<file path="src/rtl/shreg_pkg.sv">
// Shared definitions for the universal shift register.
// Contents:
//   MODE_* : 3-bit operation codes carried on MODE.
//   state_t: command FSM encoding (IDLE, BUSY, DONE).
//   is_shift(): true for the modes that may be repeated by a START command.
package shreg_pkg;

    localparam logic [2:0] MODE_HOLD = 3'b000;
    localparam logic [2:0] MODE_LOAD = 3'b001;
    localparam logic [2:0] MODE_SHL  = 3'b010;
    localparam logic [2:0] MODE_SHR  = 3'b011;
    localparam logic [2:0] MODE_ROL  = 3'b100;
    localparam logic [2:0] MODE_ROR  = 3'b101;
    localparam logic [2:0] MODE_ASR  = 3'b110;
    localparam logic [2:0] MODE_CLR  = 3'b111;

    typedef enum logic [1:0] {
        ST_IDLE = 2'b00,
        ST_BUSY = 2'b01,
        ST_DONE = 2'b10
    } state_t;

    // Shift-class codes are the contiguous range SHL..ASR.
    function automatic logic is_shift(input logic [2:0] m);
        return (m >= MODE_SHL) && (m <= MODE_ASR);
    endfunction

endpackage

</file>
<file path="src/rtl/shreg_step.sv">
// One step of the universal shift register, purely combinational.
// Ports:
//   q      in  WIDTH  current register value
//   mode   in  3      operation code (MODE_*)
//   sil    in  1      serial bit entering at the MSB on SHR
//   sir    in  1      serial bit entering at the LSB on SHL
//   q_next out WIDTH  value after applying mode once
module shreg_step
    import shreg_pkg::*;
#(
    parameter int WIDTH = 8
) (
    input  logic [WIDTH-1:0] q,
    input  logic [2:0]       mode,
    input  logic             sil,
    input  logic             sir,
    output logic [WIDTH-1:0] q_next
);

    always_comb begin
        q_next = q;
        case (mode)
            MODE_HOLD: q_next = q;
            MODE_LOAD: q_next = q;  // parallel data is muxed in by the top
            MODE_SHL:  q_next = {q[WIDTH-2:0], sir};
            MODE_SHR:  q_next = {sil, q[WIDTH-1:1]};
            MODE_ROL:  q_next = {q[WIDTH-2:0], q[WIDTH-1]};
            MODE_ROR:  q_next = {q[0], q[WIDTH-1:1]};
            MODE_ASR:  q_next = {q[WIDTH-1], q[WIDTH-1:1]};
            MODE_CLR:  q_next = '0;
            default:   q_next = q;
        endcase
    end

endmodule

</file>
<file path="src/rtl/shreg_univ.sv">
// Universal shift register with a repeat-by-AMT command FSM.
// Ports:
//   CLK, RST         clock and synchronous active-high reset
//   EN               clock enable for every operation and FSM advance
//   MODE, D          operation code and parallel load data
//   SIL, SIR         serial inputs (MSB side on SHR, LSB side on SHL)
//   START, AMT       launch a multi-step shift/rotate of AMT steps
//   Q                register contents
//   SOUT_L, SOUT_R   Q[WIDTH-1] and Q[0]
//   BUSY, DONE       command status, decoded from the FSM state
module shreg_univ
    import shreg_pkg::*;
#(
    parameter  int WIDTH = 8,
    localparam int AW    = $clog2(WIDTH + 1)
) (
    input  logic             CLK,
    input  logic             RST,
    input  logic             EN,
    input  logic [2:0]       MODE,
    input  logic [WIDTH-1:0] D,
    input  logic             SIL,
    input  logic             SIR,
    input  logic             START,
    input  logic [AW-1:0]    AMT,
    output logic [WIDTH-1:0] Q,
    output logic             SOUT_L,
    output logic             SOUT_R,
    output logic             BUSY,
    output logic             DONE
);

    logic [WIDTH-1:0] q_reg;
    logic [AW-1:0]    cnt_reg;
    logic [2:0]       cmd_mode_reg;
    state_t           state_reg;

    logic [2:0]       step_mode;
    logic [WIDTH-1:0] step_q;
    logic [WIDTH-1:0] single_q;

    // While a command runs the latched mode drives the step function,
    // so MODE changes on the bus cannot disturb it.
    assign step_mode = (state_reg == ST_BUSY) ? cmd_mode_reg : MODE;

    shreg_step #(.WIDTH(WIDTH)) u_step (
        .q      (q_reg),
        .mode   (step_mode),
        .sil    (SIL),
        .sir    (SIR),
        .q_next (step_q)
    );

    assign single_q = (MODE == MODE_LOAD) ? D : step_q;

    always_ff @(posedge CLK) begin
        if (RST) begin
            q_reg        <= '0;
            cnt_reg      <= '0;
            cmd_mode_reg <= MODE_HOLD;
            state_reg    <= ST_IDLE;
        end else begin
            case (state_reg)
                ST_IDLE: begin
                    if (EN) begin
                        if (START && is_shift(MODE)) begin
                            cmd_mode_reg <= MODE;
                            if (AMT == '0) begin
                                state_reg <= ST_DONE;
                            end else begin
                                // First step happens on the START edge itself.
                                q_reg <= step_q;
                                if (AMT == AW'(1)) begin
                                    state_reg <= ST_DONE;
                                end else begin
                                    cnt_reg   <= AMT - AW'(1);
                                    state_reg <= ST_BUSY;
                                end
                            end
                        end else begin
                            q_reg <= single_q;
                        end
                    end
                end
                ST_BUSY: begin
                    if (EN) begin
                        q_reg   <= step_q;
                        cnt_reg <= cnt_reg - AW'(1);
                        if (cnt_reg == AW'(1)) begin
                            state_reg <= ST_DONE;
                        end
                    end
                end
                ST_DONE: begin
                    state_reg <= ST_IDLE;
                end
                default: begin
                    state_reg <= ST_IDLE;
                end
            endcase
        end
    end

    assign Q      = q_reg;
    assign SOUT_L = q_reg[WIDTH-1];
    assign SOUT_R = q_reg[0];
    assign BUSY   = (state_reg == ST_BUSY);
    assign DONE   = (state_reg == ST_DONE);

endmodule

</file>
<file path="config.mk">
export PLATFORM = ihp-sg13g2
export DESIGN_NAME = shreg_univ
export DESIGN_NICKNAME = d
export VERILOG_FILES = /design/src/rtl/shreg_pkg.sv /design/src/rtl/shreg_step.sv /design/src/rtl/shreg_univ.sv
export SDC_FILE = /design/constraint.sdc
export NUM_CORES = 1
export LEC_CHECK = 0
export ABC_AREA = 0
export BUFFER_PORTS_ARGS = -buffer_cell sg13g2_buf_4
export CELL_PAD_IN_SITES_DETAIL_PLACEMENT = 0
export CELL_PAD_IN_SITES_GLOBAL_PLACEMENT = 2
export CORE_MARGIN = 25
export CORE_UTILIZATION = 34
export CTS_CLUSTER_DIAMETER = 200
export DETAILED_ROUTE_END_ITERATION = 16
export PLACE_DENSITY = 0.77
export SYNTH_ARGS = -nofsm -noshare
export SYNTH_HDL_FRONTEND = slang
export SYNTH_SLANG_ARGS = --single-unit
</file>
<file path="constraint.sdc">
create_clock -name CLK -period 1.7 [get_ports CLK]
set_clock_uncertainty 0.2 [all_clocks]
set_input_delay 0.17 -clock CLK [delete_from_list [all_inputs] [get_ports CLK]]
set_output_delay 0.17 -clock CLK [all_outputs]
set_load 0.03 [all_outputs]
</file>
==> metrics.log <==
[metrics] share of layout cells above drive strength 1: 20.8%
[metrics] RSZ-0062 raised after global routing: no
[metrics] transition time of the tightest slew-check pin: 0.283 ns
[metrics] max-fanout violation count: 0
[metrics] Non-Filler Cell Area, Final: 0.00304 sq mm
[metrics] horizontal die dimension: 133 um
[metrics] top cells by area in the synthesized netlist: sg13g2_dfrbpq_1, sg13g2_o21ai_1, sg13g2_a221oi_1
[metrics] maximum number of buffers from clock root to sink: 2
[metrics] highest ir drop seen on vdd: 1770 uV
[metrics] number of cells after detailed placement: 212
[metrics] part of the total power dissipated in sequential elements: 59.0%
[metrics] master cell of the clock root buffer: sg13g2_buf_4
[metrics] fin cells: 226
[metrics] Die Height: 133 um
[metrics] final estimated routing congestion in global placement: 0.506
[metrics] leading area contributor after synthesis: sg13g2_dfrbpq_1
[metrics] via count of the first global-routing pass: ~1,300
[metrics] Seq/Total Area, Yosys: between 30% and 40%
[metrics] setup_tns: 0 ns
[metrics] Final setup violation count: 0
[metrics] CTS tree: done
[metrics] count of mapped cells out of synthesis: 166
[metrics] H-Tree Level Count: 2
[metrics] critical path arrival: 1.40 ns
[metrics] data required time of the worst path: 1.57 ns
[metrics] Logic pwr share: 18.3%
[metrics] leakage: around 230 nW
[metrics] nets: about 250
[metrics] crit-path max FO: 7
[metrics] Inserted Diodes: 0
[metrics] total number of vias: 1,342
[metrics] initial antenna violation count: 0
[metrics] status: finished clean
[metrics] iteration-0 DRC count of the detailed router: 88
[metrics] fraction of power spent switching nets: 22.2%
[metrics] start-to-end type of the worst setup path: in -> reg
[metrics] worst relative slew slack: 88.7%
[metrics] # Max-Cap Violations: 0
[metrics] maximum number of pins on one net before global-route repair: 9
[metrics] Clock Latency Late Sink: 0.19 ns
[metrics] ratio of total power to cell area: 324 mW/mm^2
[metrics] clock power share: 22.7%
[metrics] DRC Markers: 0
[metrics] critical path startpoint category: primary input
[metrics] switching power summed over all nets: 0.218 mW
[metrics] mean post-synth cell area: approximately 14 sq um
[metrics] effective utilization at floorplan: 36.1%
[metrics] number of buffers created by CTS: 5
[metrics] Tap Cells: 0
[metrics] HPWL reported at the end of detailed placement: 4.22 mm
[metrics] capturing element type of the critical path: flip-flop
[metrics] shortest period the worst path allows: 1.53 ns
[metrics] per-cell routed wire length: 24.0 um
[metrics] overall die area: 0.0178 sq mm
[metrics] most used cells in the layout excluding fill and tap cells: sg13g2_buf_4, sg13g2_o21ai_1, sg13g2_dfrbpq_1, sg13g2_tiehi, sg13g2_nand2_1
[metrics] count of state elements after synthesis: 17
[metrics] Final Cycle Share: 90.0%
[metrics] number of nets with antenna violations after routing: 0
[metrics] count of unique library cells instantiated by Yosys: 36
[metrics] achievable clock frequency: 0.654 GHz
[metrics] max-slew violation count: 0
[metrics] count of buffers inserted at the top-level ports: 32
[metrics] number of detailed-routing iterations run before antenna repair: 4
[metrics] most common library cell in the layout ignoring fill and taps: sg13g2_buf_4
[metrics] worst hold margin: 0.0136 ns
[metrics] site row count: 21
[metrics] Worst Hold Class: in -> reg
[metrics] warnings from Yosys: 1
[metrics] Cell Area, Placed: approximately 0.0029 sq mm
[metrics] remaining global-route overflow: 0
[metrics] DRT Wirelength: approximately 5.4 mm
[metrics] Clock Sinks: 17
[metrics] GRT Resource Usage Total: 4.38%
[metrics] ports placed on the boundary: 33
[metrics] via/cell ratio: 5.94
[metrics] CORE AREA: between 0.006 and 0.007 sq mm
[metrics] internal cell power: 0.764 mW
[metrics] global-route wire length before repair: about 8.8 mm
[metrics] area share of the leading cell type in the synthesized netlist: a little over a third
[metrics] area growth from synthesis to layout: 28.3%
[metrics] post-synthesis instance area: approximately 0.0024 sq mm
[metrics] number of flip-flops under the largest register name: 8
[metrics] clock slew seen by the registers of the worst setup and hold paths: 0.04 ns
[metrics] Util after Layout: a little under half
[metrics] hold violation count in the final report: 0
==> worst max-delay path: stages <==
cell	delay [ns]
sg13g2_dlygate4sd3_1	0.35
sg13g2_buf_4	0.11
sg13g2_buf_1	0.11
sg13g2_or2_2	0.11
sg13g2_o21ai_1	0.07
sg13g2_buf_2	0.11
sg13g2_a221oi_1	0.17
sg13g2_and3_1	0.15
sg13g2_o21ai_1	0.05
==> power groups by stage <==
stage,clock (mW),sequential [mW],combinational (mW)
2_1_floorplan,0,0.588,0.107
3_3_place_gp,0,0.586,0.170
3_5_place_dp,0,0.586,0.170
4_1_cts,0.231,0.579,0.178
5_1_grt,0.246,0.582,0.199
6_report,0.223,0.579,0.179
==> routing by layer <==
metal   GRT usage (%)  wire (um)  vias to the layer above
Metal1              -          -                      713
Metal2           11.8       3050                      613
Metal3           6.36       2280                       16
Metal4              0         93                        0
Metal5              0          0                        -
==> cell families after synthesis <==
| logic type | Yosys count | synth area share [%] |
|---|---|---|
| and+or+nand+nor | 65 | 25.3 |
| AOI/OAI and AO/OA | 61 | 27.1 |
| DFF | 17 | 35.2 |
| buffers and inverters | 16 | 7.98 |
| xor gates and xnor gates | 4 | 2.45 |
| muxes | 2 | 1.61 |
| other | 1 | 0.307 |
==> metrics by stage <==
| step | setup slack, ns | power [mW] |
|---|---|---|
| after floorplan | 0.409 | 0.696 |
| after global placement | 0.209 | 0.756 |
| after detailed placement | 0.202 | 0.756 |
| after CTS | 0.0709 | 0.988 |
| after global routing | 0.0209 | 1.03 |
| final | 0.170 | 0.982 |
==> final cells by class <==
| class | instances | area, sq um |
|---|---|---|
| tie cells | 17 | 123 |
| flip-flops and latches | 17 | 833 |
| multi-input cells | 132 | 1340 |
| clock inverters | 3 | 16.3 |
| fillers | 414 | 3520 |
| repair buffers | 46 | 615 |
| inverters | 6 | 38.1 |
| clock buffers | 5 | 72.6 |
==> cell usage after synthesis <==
cell type	count
sg13g2_and2_1	2
sg13g2_nand2b_2	1
sg13g2_nand2_2	1
sg13g2_and3_2	1
sg13g2_buf_16	1
sg13g2_nand3_1	1
sg13g2_a22oi_1	5
sg13g2_or3_1	2
sg13g2_nand4_1	1
sg13g2_inv_4	1
sg13g2_mux2_1	1
sg13g2_a21oi_1	11
sg13g2_or2_2	1
sg13g2_buf_4	1
sg13g2_nor4_1	2
sg13g2_a21oi_2	1
sg13g2_nor2_1	9
sg13g2_nor3_1	6
sg13g2_a21o_1	7
sg13g2_buf_8	2
sg13g2_tiehi	1
sg13g2_inv_1	5
sg13g2_nor3_2	1
sg13g2_o21ai_1	28
sg13g2_buf_1	6
sg13g2_nand3b_1	4
sg13g2_xor2_1	1
sg13g2_a221oi_1	9
sg13g2_and3_1	2
sg13g2_or2_1	3
sg13g2_mux2_2	1
sg13g2_dfrbpq_1	17
sg13g2_nor2b_1	4
sg13g2_xnor2_1	3
sg13g2_nand2b_1	8
sg13g2_nand2_1	16
==> repair_timing <==
action                     in CTS  in global routing
gates resized for setup         0                  1
hold endpoints to repair        8                  0
hold buffers                    5                  0
setup buffers                   0                  1
setup endpoints to repair       0                  8
==> path summary, 6_finish.rpt <==
check / startpoint / end / slack (ns) / cells after the start
worst min-delay path: D[4] / Q[4] / 0.01 / 3
worst max-delay path: MODE[2] / Q[7] / 0.17 / 9
worst min register to register: cnt_reg[2] / cnt_reg[2] / 0.13 / 2
worst max register to register: state_reg[1] / Q[5] / 0.18 / 7
Power figures use the tool's default switching activity.
